File: src/rtl/exu_flush_pkg.sv
// Shared definitions for the EXU flush-stall controller: depth codes,
// default update phase and source-index width helper.
package exu_flush_pkg;

    typedef enum int unsigned {
        FLUSH_NONE = 0,
        FLUSH_D1   = 1,
        FLUSH_D2   = 2
    } flush_depth_e;

    localparam int unsigned UPD_PHASE_DFLT = 4;

    // A single channel still needs a 1-bit source index.
    function automatic int unsigned src_w(input int unsigned n);
        return (n > 1) ? $clog2(n) : 1;
    endfunction

endpackage

File: src/rtl/exu_flush_arb.sv
// Combinational flush arbiter: masks and clamps each channel's depth,
// then picks the deepest request, lowest channel index on ties.
module exu_flush_arb
    import exu_flush_pkg::*;
#(
    parameter int unsigned NCH       = 2,
    parameter int unsigned DW        = 2,
    parameter int unsigned MAX_DEPTH = 3
) (
    input  logic [NCH*DW-1:0]      flush_req,
    input  logic [NCH-1:0]         flush_mask,
    output logic [DW-1:0]          req_max,
    output logic [src_w(NCH)-1:0]  winner
);

    localparam int unsigned SW = src_w(NCH);
    localparam logic [DW-1:0] MAX_D = DW'(MAX_DEPTH);

    logic [DW-1:0] eff;

    always_comb begin
        req_max = '0;
        winner  = '0;
        eff     = '0;
        for (int unsigned i = 0; i < NCH; i++) begin
            if (flush_mask[i]) begin
                eff = '0;
            end else if (flush_req[i*DW +: DW] > MAX_D) begin
                eff = MAX_D;
            end else begin
                eff = flush_req[i*DW +: DW];
            end
            // Strictly greater keeps the lowest index among equal depths.
            if (eff > req_max) begin
                req_max = eff;
                winner  = SW'(i);
            end
        end
    end

endmodule

File: src/rtl/exu_flush_ctrl.sv
// Flush-stall controller: slot counter updated on one cycle_cnt phase,
// registered stall outputs, winning source and saturating event counter.
module exu_flush_ctrl
    import exu_flush_pkg::*;
#(
    parameter int unsigned NCH       = 2,
    parameter int unsigned DW        = 2,
    parameter int unsigned MAX_DEPTH = 3,
    parameter int unsigned CW        = 4,
    parameter int unsigned UPD_PHASE = UPD_PHASE_DFLT,
    parameter int unsigned PERF_W    = 16
) (
    input  logic                   hclk,
    input  logic                   hrst,
    input  logic [CW-1:0]          cycle_cnt,
    input  logic [NCH*DW-1:0]      flush_req,
    input  logic [NCH-1:0]         flush_mask,
    input  logic                   flush_clr,
    output logic                   flush_stall,
    output logic [DW-1:0]          stall_slots,
    output logic [src_w(NCH)-1:0]  flush_src,
    output logic                   flush_src_vld,
    output logic [PERF_W-1:0]      flush_evt_cnt
);

    localparam int unsigned SW = src_w(NCH);

    logic [DW-1:0] req_max;
    logic [SW-1:0] winner;
    logic [DW-1:0] dec;
    logic [DW-1:0] slots_n;
    logic          upd;
    logic          accept;

    exu_flush_arb #(
        .NCH       (NCH),
        .DW        (DW),
        .MAX_DEPTH (MAX_DEPTH)
    ) u_arb (
        .flush_req  (flush_req),
        .flush_mask (flush_mask),
        .req_max    (req_max),
        .winner     (winner)
    );

    // stall_slots doubles as the slot state; no separate shadow register.
    always_comb begin
        upd     = (cycle_cnt == CW'(UPD_PHASE));
        dec     = (stall_slots == '0) ? '0 : stall_slots - 1'b1;
        slots_n = stall_slots;
        accept  = 1'b0;
        if (flush_clr) begin
            slots_n = '0;
        end else if (upd) begin
            slots_n = (req_max > dec) ? req_max : dec;
            accept  = (req_max != '0) && (req_max > dec);
        end
    end

    always_ff @(posedge hclk) begin
        if (hrst) begin
            stall_slots   <= '0;
            flush_stall   <= 1'b0;
            flush_src     <= '0;
            flush_src_vld <= 1'b0;
            flush_evt_cnt <= '0;
        end else begin
            stall_slots <= slots_n;
            flush_stall <= (slots_n != '0);
            if (flush_clr) begin
                flush_src_vld <= 1'b0;
            end else if (accept) begin
                flush_src     <= winner;
                flush_src_vld <= 1'b1;
                if (flush_evt_cnt != '1) begin
                    flush_evt_cnt <= flush_evt_cnt + 1'b1;
                end
            end
        end
    end

endmodule

File: config.mk
export PLATFORM = asap7
export DESIGN_NAME = exu_flush_ctrl
export DESIGN_NICKNAME = d
export VERILOG_FILES = /design/src/rtl/exu_flush_pkg.sv /design/src/rtl/exu_flush_arb.sv /design/src/rtl/exu_flush_ctrl.sv
export SDC_FILE = /design/constraint.sdc
export NUM_CORES = 1
export LEC_CHECK = 0
export BUFFER_PORTS_ARGS = -buffer_cell BUFx2_ASAP7_75t_R
export CORE_ASPECT_RATIO = 0.7
export CORE_MARGIN = 1.5
export CORE_UTILIZATION = 50
export CORNER = WC
export CTS_CLUSTER_DIAMETER = 15
export DETAILED_ROUTE_END_ITERATION = 6
export MAX_ROUTING_LAYER = M5
export PLACE_DENSITY = 0.73
export SYNTH_ARGS = -nofsm -noshare
export SYNTH_HDL_FRONTEND = slang
export SYNTH_SLANG_ARGS = --single-unit
File: constraint.sdc
# times in ps, capacitances in fF
create_clock -name hclk -period 810 [get_ports hclk]
set_clock_uncertainty 15 [all_clocks]
set_input_delay 0 -clock hclk [delete_from_list [all_inputs] [get_ports hclk]]
set_output_delay 0 -clock hclk [all_outputs]
set_load 3 [all_outputs]
Yosys cells after proc, flatten, opt, wreduce, memory -nomap -nowiden:

Index checks and enable logic that the tools add are counted.

* register bits after elaboration: 21
* bits of input ports: 13
* word-level logic and storage cells: 31
* output and inout port bits: 21

* reduce and logical (&&, ||, !) cells: 7
* multiplexer cells: 11
* bitwise gates (word level): 1
* $add $sub $neg: 2
* magnitude comparators: 3
* equal/unequal tests: 2

Operator list (number)
* adder 16 x 1 -> 16 bit, second input constant: 1
* two-way mux 2 bit: 8
* inequality test 16 bit, second input constant: 1
* == test 4 x 3 -> 1 bit, second input constant: 1
* greater-than comparator 2 bit: 2
* nonzero test 2 bit: 2
* two-way mux 1 bit: 3
* AND reduction 3 bit: 1
* greater-than comparator 2 x 1 -> 1 bit, second input constant: 1
* zero test 2 bit: 1
* AND reduction 2 bit: 1
* OR reduction 2 bit: 1
* subtractor 2 x 1 -> 2 bit, second input constant: 1
* logical AND 1 bit: 1
* NOT 1 bit: 1

Depth between registers and ports, before layout:

Gate-level depths: netlist of run 1.

* word-level depth: 10
* depth in mapped cells: 7
* mapped depth without buffers: 6

Hierarchy:

A second synthesis of run 1 with hierarchy kept.

* cell total of the unflattened synthesis: 151
* area total of the unflattened synthesis: 17.904 um^2

Modules (own cells, without submodules)
* exu_flush_ctrl: area an instance 16.577 um^2, seq. area each 6.124 um^2, cells an instance 137, times used 1
* exu_flush_arb: area an instance 1.327 um^2, seq. area each 0.000 um^2, cells an instance 14, times used 1

Least setup slack after synthesis of run 1:

Ideal clock, no wire load.

* path type: reg-to-reg
* start point: reg flush_evt_cnt[3]
* end point: reg flush_evt_cnt[5]
* period minus slack after synthesis: 463.8 ps
* required time: 765.9 ps
* arrival: 419.7 ps
* path slack: 346.2 ps
* cell stages (with the launch flop): 8
* buffers on the path: 1
* library setup time: 29.1 ps
* cells stage by stage: DFFHQNx1 > OR4x1 > OR4x2 > OR2x2 > BUFx6f > AND4x2 > NAND3x1 > AND3x2

* word-level cells in the longest chain between the ends: 2
* elaborated cells between the ends (all ways): 3
* those cells by class: add/sub: 1; eq/ne: 1; reduce/logical: 1

Ends and longest elaborated chain
* from (decl): line exu_flush_ctrl.sv:23 `output logic [PERF_W-1:0] flush_evt_cnt`
* from (signal assigned): line exu_flush_ctrl.sv:76 `flush_evt_cnt <= flush_evt_cnt + 1'b1;`
* branches (longest 2 deep; another with adder 16 x 1 -> 16 bit)

Several ways; the timed one is not identified.
A chain may end at the register's enable or synchronous reset.

Worst setup path after layout of run 1:

* start point: reg flush_evt_cnt[6]
* end point: reg flush_evt_cnt[9]

The elaborated chain is that of the path after synthesis.

==> impl_metrics.csv, run 1 <==
group,metric,value,unit
flow_run,maxCapViolations,0,
synthesis,yosysWarnings,1,
worst_setup_path,setup.worst_path.class,"register to register",
synthesis,synth_top_flop_cell,"DFFHQNx1",
floorplan,die-area,79.4,µm²
floorplan,initial_core_util,0.541,
worst_setup_path,critPathCaptureType,"register",
clocking,cts_tree,"done",
detailed_routing,routed-wl-m4,25,µm
global_route,grt_pass1_wl,575,µm
synthesis,synthCells,152,
detailed_routing,m3_wirelength,150,µm
synthesis,async_flop_share,0,
clocking,cts_root_buf,"BUFx2",
clocking,cts.clk_slew.worst_paths,54,ps
timing,min_period,486,ps
timing,drv_slew,0,
synthesis,synth_area,17.3,µm²
detailed_routing,viasPerCell,6.26,
clocking,cts_buffers,3,
placement,io_buffers,33,
worst_setup_path,path_buf_inv,0,
floorplan,die_h,7.92,µm
timing,finalHoldViolCount,0,
detailed_routing,drtIter0Drc,34,
final_layout,drive_above_1_share,0.349,
synthesis,synth_top_area_frac,0.354,
placement,dp_cells,213,
detailed_routing,vias,1395,
power_and_ir_drop,pwr_density_cell,1880,mW/mm²
detailed_routing,drt_pass1_iterations,2,
detailed_routing,wl_m2,157,µm
global_route,grt_max_degree,31,
clocking,cts.sinks,21,
floorplan,die_x,10.0,µm
synthesis,ys_types,28,
worst_setup_path,start_kind,"register",
timing,fmax,2060,MHz
final_layout,final_cells,223,
detailed_routing,drtAntennaViolNets,0,
status,status,"complete, no violations",
detailed_routing,drc,0,
worst_setup_path,worstPathCellList,"OR4x1, OR4x2, OR2x2, AND4x2, NAND3x1, AND3x2",
global_route,grt_pass1_vias,1330,
min_path,hold_path.class,"input port to register",
worst_setup_path,cp_top_family,"simple AND/OR/NAND/NOR gates",
timing,slew_headroom,0.396,
worst_setup_path,cp_max_fo,9,
synthesis,ys_seq_area_frac,0.354,
clocking,ctsHtreeMaxLevel,1,
synthesis,synth_top_cell_by_area,"DFFHQNx1",
synthesis,syn_area_per_cell,0.114,µm²
synthesis,synth_fp_nets,165,
clocking,clk_latency,69,ps
worst_setup_path,slowest_delay,102,ps
placement,globalplace.congestion,0.542,
timing,finalSetupTns,0,ps
timing,post-route-period-util,0.600,
worst_setup_path,crit_arrival,520,ps
clocking,post_cts_resized,0,
timing,setup_viol,0,
synthesis,ys_ff_latch,21,
final_layout,diodes,0,
detailed_routing,wl_per_cell,1.58,µm
synthesis,synthTopCellsByCount,"29 x INVx1, 21 x DFFHQNx1, 18 x AO21x1",
clocking,cts_setup_buffers,0,
power_and_ir_drop,peakVddDrop,539,µV
power_and_ir_drop,total_leakage_power,275,nW
final_layout,areaGrowthSynthToFinish,20.8,%
synthesis,yosysMostFrequentCell,"INVx1",
floorplan,coreArea,32.0,µm²
clocking,cts_max_path_buffers,2,
timing,max_slew.worst_pin.slew,193,ps
detailed_routing,wl,352,µm
final_layout,final_nets,203,
global_route,track_usage,0.0738,
synthesis,synth_area_leaders,"DFFHQNx1 35%, AO21x1 9.1%, INVx1 7.3%, AND3x1 6.1%, NOR2x1 5.1%",
floorplan,rows,17,
placement,dpl.hpwl,283,µm
timing,rsz0062_at_grt,"false",
worst_setup_path,crit_slowest_cell,"DFFHQNx1",
global_route,overflow,0,
worst_setup_path,crit_required,844,ps
floorplan,io_pins,34,
-- registers in the layout, summed over array words and instances, names as in the netlist --
name / cells
flush_evt_cnt: 16
flush_src: 1
flush_src_vld: 1
flush_stall: 1
stall_slots: 2
-- cell families (layout without fill, tap and decap cells) --
family,after synthesis,in the layout,synth area share
buffers and inverters,38,75,0.114
DFF,21,21,0.354
AOI/OAI and AO/OA,35,35,0.207
and+or+nand+nor,58,58,0.325
-- placed cells by master (no fill, tap or decap) --
cell / count
INVx1: 29
OR4x1: 6
AOI211x1: 1
AND4x1: 4
OR4x2: 1
OR3x1: 3
OR2x2: 2
BUFx2: 43
AND3x1: 12
AO21x1: 18
OAI21x1: 1
AND5x1: 1
AND4x2: 2
NAND3x1: 3
OA21x2: 6
NAND2x1: 8
AO221x1: 1
NOR2x1: 10
AO22x1: 2
INVx2: 3
DFFHQNx1: 21
OR2x4: 1
AND3x2: 2
AOI21x1: 3
OA211x2: 3
AND2x2: 3
-- stage by stage --
stage	util	instance area (µm²)	hold slack, ps	total power (W)	worst slack, ps
final	0.653	20.9	4.46	0.0000392	324
after global routing	0.653	20.9	2.41	0.0000403	311
after CTS	0.653	20.9	0.0197	0.0000395	326
after detailed placement	0.631	20.2	28.4	0.0000290	332
after global placement	0.631	20.2	26.5	0.0000289	340
after floorplan	-	17.3	9.00	0.0000277	346
-- worst paths after layout --
path,to,cells after the start,slack (ps),from
hold / removal,stall_slots[0],5,4,flush_clr
hold reg to reg,flush_evt_cnt[6],1,70,flush_evt_cnt[6]
setup reg to reg,flush_evt_cnt[9],6,324,flush_evt_cnt[6]
setup / recovery,flush_evt_cnt[9],6,324,flush_evt_cnt[6]
-- routing by layer --
| layer | track usage | part of all wire |
|---|---|---|
| M2 | 0.132 | 0.45 |
| M7 | - | 0 |
| M4 | 0.0216 | 0.071 |
| M6 | - | 0 |
| M5 | 0.0212 | 0.054 |
| M3 | 0.102 | 0.43 |
-- layout make-up --
cell class,count,area (µm²)
clock buffers,4,0.292
fillers,189,11.1
inverters,32,1.44
multi-input cells,93,9.20
flip-flops and latches,21,6.12
well taps,34,0.991
repair buffers,39,2.84
-- worst reg2reg max path, stage by stage, from the launching register on --
cell and delay (ps):
DFFHQNx1 102, OR4x1 76, OR4x2 84, OR2x2 59
AND4x2 45, NAND3x1 33, AND3x2 52
-- power by group --
group          switching (W)   total [W]  internal (W)
sequential      0.0000000433   0.0000242     0.0000241
clock             0.00000707   0.0000110    0.00000392
combinational     0.00000204  0.00000408    0.00000183
total             0.00000915   0.0000392     0.0000298
-- repair_timing --
| action | in CTS | in global routing |
|---|---|---|
| hold buffers | 6 | 0 |
| endpoints found under the hold margin | 9 | 0 |
| endpoints found under the setup margin | 0 | 0 |
No activity file was read; power rests on OpenSTA's default activity.
==> inputs of run 2 (changes only) <==
Settings changed: CORE_UTILIZATION 50 to 48, PLACE_DENSITY 0.73 to 0.74.
Clock period 810 ps to 420 ps, I/O delays scaled along.
==> run 2 against run 1 <==
  * The flow now finishes with violations (setup timing)
  * Power is 93% higher
  * Sequential share of layout area is 2.6 points lower
  * Combinational power is 95% higher
  * Cell count is 11% higher
  * Fmax is 12% higher
  * Critical endpoint unchanged
==> impl_metrics.csv, run 2 (synthesized netlist as in run 1, its figures left out) <==
group,metric,value,unit
status,status,"finished with violations",
status,violations,"setup timing",
floorplan,initial_core_util,0.499,
detailed_routing,wl_m2,168,µm
placement,globalplace.congestion,0.547,
detailed_routing,drt_pass1_iterations,2,
worst_setup_path,cp_max_fo,5,
global_route,grt_util_m3,0.107,
timing,hold_ws,4.43,ps
worst_setup_path,slowest_delay,92,ps
final_layout,largest_reg_flops,16,
clocking,cts_tree,"done",
worst_setup_path,path_buf_inv,0,
global_route,globalRoutem2Util,0.138,
clocking,cts_buffers,3,
worst_setup_path,worstPathCellList,"OR4x1, OR4x2, OR2x6, AND4x2, NAND3x1, AND3x2",
worst_setup_path,cp_top_family,"simple AND/OR/NAND/NOR gates",
final_layout,areaGrowthSynthToFinish,32.5,%
detailed_routing,wl,390,µm
floorplan,die_x,10.2,µm
placement,io_buffers,33,
min_path,hold_path.class,"input port to register",
power_and_ir_drop,p_total,0.0000758,W
global_route,grt_pass1_wl,625,µm
final_layout,fin_util,0.662,
placement,dpl.hpwl,310,µm
timing,post-route-period-util,1.03,
floorplan,io_pins,34,
timing,setup_viol,11,
floorplan,coreArea,34.6,µm²
detailed_routing,vias,1535,
floorplan,rows,18,
clocking,ctsHtreeMaxLevel,1,
timing,max_slew.worst_pin.slew,141,ps
timing,finalHoldViolCount,0,
detailed_routing,wl_per_cell,1.58,µm
final_layout,final_nets,225,
global_route,grt_pass1_vias,1418,
timing,finalSetupTns,-65.6,ps
global_route,grt_max_degree,15,
timing,slew_headroom,0.560,
global_route,overflow,0,
flow_run,maxCapViolations,0,
global_route,track_usage,0.0761,
detailed_routing,drtAntennaViolNets,0,
worst_setup_path,crit_arrival,474,ps
final_layout,final_common_cell,"BUFx2",
final_layout,regMostFlops,"flush_evt_cnt",
timing,fmax,2310,MHz
timing,rsz0062_at_grt,"true",
detailed_routing,viasPerCell,6.21,
worst_setup_path,start_kind,"register",
clocking,clk_latency,70,ps
floorplan,die_h,8.02,µm
worst_setup_path,crit_required,461,ps
power_and_ir_drop,total_leakage_power,322,nW
floorplan,die-area,81.6,µm²
power_and_ir_drop,pwr_density_cell,3310,mW/mm²
detailed_routing,routed-wl-m4,32,µm
final_layout,largest_registers,"flush_evt_cnt (16), stall_slots (2)",
final_layout,drive_above_1_share,0.427,
timing,min_period,433,ps
global_route,busiest_layer,"M2",
final_layout,final_cell_mix,"62 x BUFx2, 29 x INVx1, 21 x DFFHQNx1",
final_layout,diodes,0,
clocking,cts.clk_slew.worst_paths,56,ps
clocking,cts_max_path_buffers,2,
clocking,cts_root_buf,"BUFx2",
clocking,cts.sinks,21,
power_and_ir_drop,peakVddDrop,1380,µV
detailed_routing,m3_wirelength,170,µm
timing,drv_slew,0,
global_route,gr-usage-m4,0.0223,
worst_setup_path,setup.worst_path.class,"register to register",
timing,setup_slack,-13.2,ps
worst_setup_path,crit_slowest_cell,"DFFHQNx1",
worst_setup_path,critPathCaptureType,"register",
detailed_routing,drtIter0Drc,24,
detailed_routing,drc,0,
-- run 2: path summary, 6_finish.rpt --
kind,start,cells past startpoint,slack [ps],to
worst min-delay path,flush_clr,5,4,flush_src_vld
worst min register to register,flush_evt_cnt[14],1,77,flush_evt_cnt[14]
worst max-delay path,flush_evt_cnt[6],6,-13,flush_evt_cnt[9]
worst max register to register,flush_evt_cnt[6],6,-13,flush_evt_cnt[9]
-- run 2: what timing repair did --
item,4_1_cts,5_1_grt
setup endpoints to repair,13,15
gates resized for setup,1,1
gates cloned,1,0
pin swaps,4,4
hold buffers,5,0
hold endpoints to repair,9,0
setup buffers,2,3
-- run 2: final cells by class --
class | count | area, µm²
well taps | 36 | 1.05
flip-flops and latches | 21 | 6.12
fillers | 193 | 11.7
inverters | 32 | 1.44
clock buffers | 4 | 0.292
repair buffers | 60 | 4.46
multi-input cells | 94 | 9.55
-- run 2: power breakdown --
part	leakage, nW	switching (W)	internal [W]
clock	3.77	0.0000137	0.00000756
combinational	265	0.00000405	0.00000365
sequential	52.6	0.0000000831	0.0000464
total	322	0.0000179	0.0000576
-- run 2: tightest hold or removal path: stages --
cell	delay, ps
BUFx2	19
BUFx2	26
BUFx2	26
NOR2x1	19
OA21x2	27
-- run 2: through the flow --
| stage | area [µm²] | worst slack [ps] | cells |
|---|---|---|---|
| final | 22.9 | -13.2 | 247 |
| after CTS | 22.6 | -12.7 | 244 |
| after floorplan | 17.4 | -38.7 | 152 |
| after global routing | 22.9 | -23.8 | 247 |
| after detailed placement | 21.7 | -25.0 | 232 |
| after global placement | 21.7 | -11.8 | 232 |
-- run 2: routing by layer --
layer / up-vias / part of all wire
M1: 628 / -
M7: - / 0
M4: 25 / 0.082
M6: 0 / 0
M5: 0 / 0.046
M3: 84 / 0.44
M2: 798 / 0.43
==> inputs of run 3 (changes only) <==
Settings changed: SETUP_SLACK_MARGIN set to 50.0, SLEW_MARGIN set to 10.
==> run 3 against run 2 <==
  * The flow still finishes with violations (setup timing)
  * Sequential cell count stayed put
  * Clock power is 2% higher
  * Wire length is 3.1% higher
  * Core utilization is 1.2 points higher
  * Largest cell class unchanged
  * Power is 0.69% higher
  * Sequential share of layout area is 0.48 points lower
  * Global-route usage is 0.21 points higher
  * Clock-buffer cell count stayed put
  * Combinational power is 2% higher
  * Register-to-register slack hardly changed
  * Fmax is 0.32% lower
==> impl_metrics.csv, run 3 (synthesized netlist as in run 1, its figures left out) <==
group,metric,value,unit
status,status,"finished with violations",
status,violations,"setup timing",
min_path,hold_path.class,"input port to register",
final_layout,largest_reg_flops,16,
clocking,ctsHtreeMaxLevel,1,
clocking,cts.sinks,21,
detailed_routing,wl,402,µm
timing,fmax,2300,MHz
floorplan,io_pins,34,
worst_setup_path,setup.worst_path.class,"register to register",
detailed_routing,drc,0,
global_route,grt_pass1_vias,1465,
placement,globalplace.congestion,0.542,
worst_setup_path,crit_slowest_cell,"DFFHQNx1",
clocking,cts_max_path_buffers,2,
final_layout,drive_above_1_share,0.442,
placement,dpl.hpwl,306,µm
timing,setup_viol,8,
placement,pre_cts_ws,-19.6,ps
final_layout,finalInstanceArea,23.3,µm²
clocking,cts_buffers,3,
worst_setup_path,crit_arrival,469,ps
clocking,cts_tree,"done",
global_route,globalRoutem2Util,0.151,
worst_setup_path,slowest_delay,92,ps
final_layout,final_cells,251,
final_layout,largest_registers,"flush_evt_cnt (16), stall_slots (2)",
clocking,cts.clk_slew.worst_paths,56,ps
floorplan,coreArea,34.6,µm²
worst_setup_path,start_kind,"register",
worst_setup_path,critPathCaptureType,"register",
global_route,track_usage,0.0782,
timing,post-route-period-util,1.03,
global_route,grt_max_degree,19,
timing,min_period,435,ps
timing,drv_slew,0,
worst_setup_path,crit_required,455,ps
timing,slew_headroom,0.561,
power_and_ir_drop,pwr_density_cell,3270,mW/mm²
clocking,cts_root_buf,"BUFx2",
floorplan,initial_core_util,0.499,
detailed_routing,drtIter0Drc,34,
timing,hold_ws,5.20,ps
global_route,busiest_layer,"M2",
detailed_routing,drt_pass1_iterations,2,
power_and_ir_drop,total_leakage_power,332,nW
placement,dpl_cell_area,21.6,µm²
worst_setup_path,worstPathCellList,"OR4x1, OR4x2, BUFx3, NOR2x2, NOR2x1, NAND2x1, AND3x1",
final_layout,final_nets,229,
timing,setup_slack,-14.6,ps
timing,max_slew.worst_pin.slew,140,ps
global_route,overflow,0,
detailed_routing,wl_m2,171,µm
detailed_routing,drtAntennaViolNets,0,
detailed_routing,wl_per_cell,1.60,µm
timing,finalHoldViolCount,0,
final_layout,diodes,0,
worst_setup_path,cp_max_fo,4,
final_layout,final_common_cell,"BUFx2",
final_layout,areaGrowthSynthToFinish,35.0,%
floorplan,die_x,10.2,µm
detailed_routing,routed-wl-m4,37,µm
detailed_routing,m3_wirelength,176,µm
floorplan,die_h,8.02,µm
floorplan,rows,18,
global_route,grt_pass1_wl,648,µm
final_layout,fin_util,0.674,
clocking,clk_latency,70,ps
detailed_routing,viasPerCell,6.16,
flow_run,maxCapViolations,0,
final_layout,final_cell_mix,"65 x BUFx2, 29 x INVx1, 21 x DFFHQNx1",
placement,io_buffers,33,
floorplan,die-area,81.6,µm²
detailed_routing,vias,1545,
global_route,grt_util_m3,0.104,
global_route,gr-usage-m4,0.0218,
power_and_ir_drop,peakVddDrop,1310,µV
placement,dp_cells,231,
timing,rsz0062_at_grt,"true",
final_layout,regMostFlops,"flush_evt_cnt",
-- run 3: final cells by class --
class / instances / area [µm²]
sequential: 21 / 6.12
tap: 36 / 1.05
multi-input combinational: 94 / 9.67
clock buffer: 4 / 0.292
inverter: 32 / 1.44
timing repair buffer: 64 / 4.77
fill: 173 / 11.3
-- run 3: critical path: cells and delay by family, from the launching register on --
family	cells	cell delay, ps
buf+inv	1	40
flops	1	92
simple gates	6	267
-- run 3: final timing paths --
kind                                         from                end  slack (ps)  depth (start not counted)
worst min-delay path                         hrst   flush_evt_cnt[8]           5                          4
worst max register to register   flush_evt_cnt[3]  flush_evt_cnt[11]         -15                          7
worst max-delay path             flush_evt_cnt[3]  flush_evt_cnt[11]         -15                          7
worst min register to register  flush_evt_cnt[14]  flush_evt_cnt[14]          84                          1
-- run 3: through the flow --
step | total power [W] | setup TNS [ps]
3_3_place_gp | 0.0000557 | -39.7
2_1_floorplan | 0.0000532 | -236
3_5_place_dp | 0.0000558 | -105
6_report | 0.0000763 | -76.6
5_1_grt | 0.0000783 | -185
4_1_cts | 0.0000760 | -90.6
-- run 3: repair_timing --
item,in CTS,in global routing
endpoints found under the hold margin,9,0
gates resized for setup,2,3
pin swaps,4,7
hold buffers,6,0
setup endpoints to repair,16,16
setup buffers,2,7
cloned,0,1
-- run 3: metal layers --
| metal | up-vias | share of wire |
|---|---|---|
| M1 | 636 | - |
| M2 | 796 | 0.43 |
| M3 | 94 | 0.44 |
| M4 | 19 | 0.092 |
| M5 | 0 | 0.042 |
| M6 | 0 | 0 |
| M7 | - | 0 |
-- run 3: report_power, final --
part | total [W] | switching [W] | internal [W]
Clock | 0.0000217 | 0.0000141 | 0.00000757
Sequential | 0.0000466 | 0.0000000805 | 0.0000464
Combinational | 0.00000808 | 0.00000406 | 0.00000374
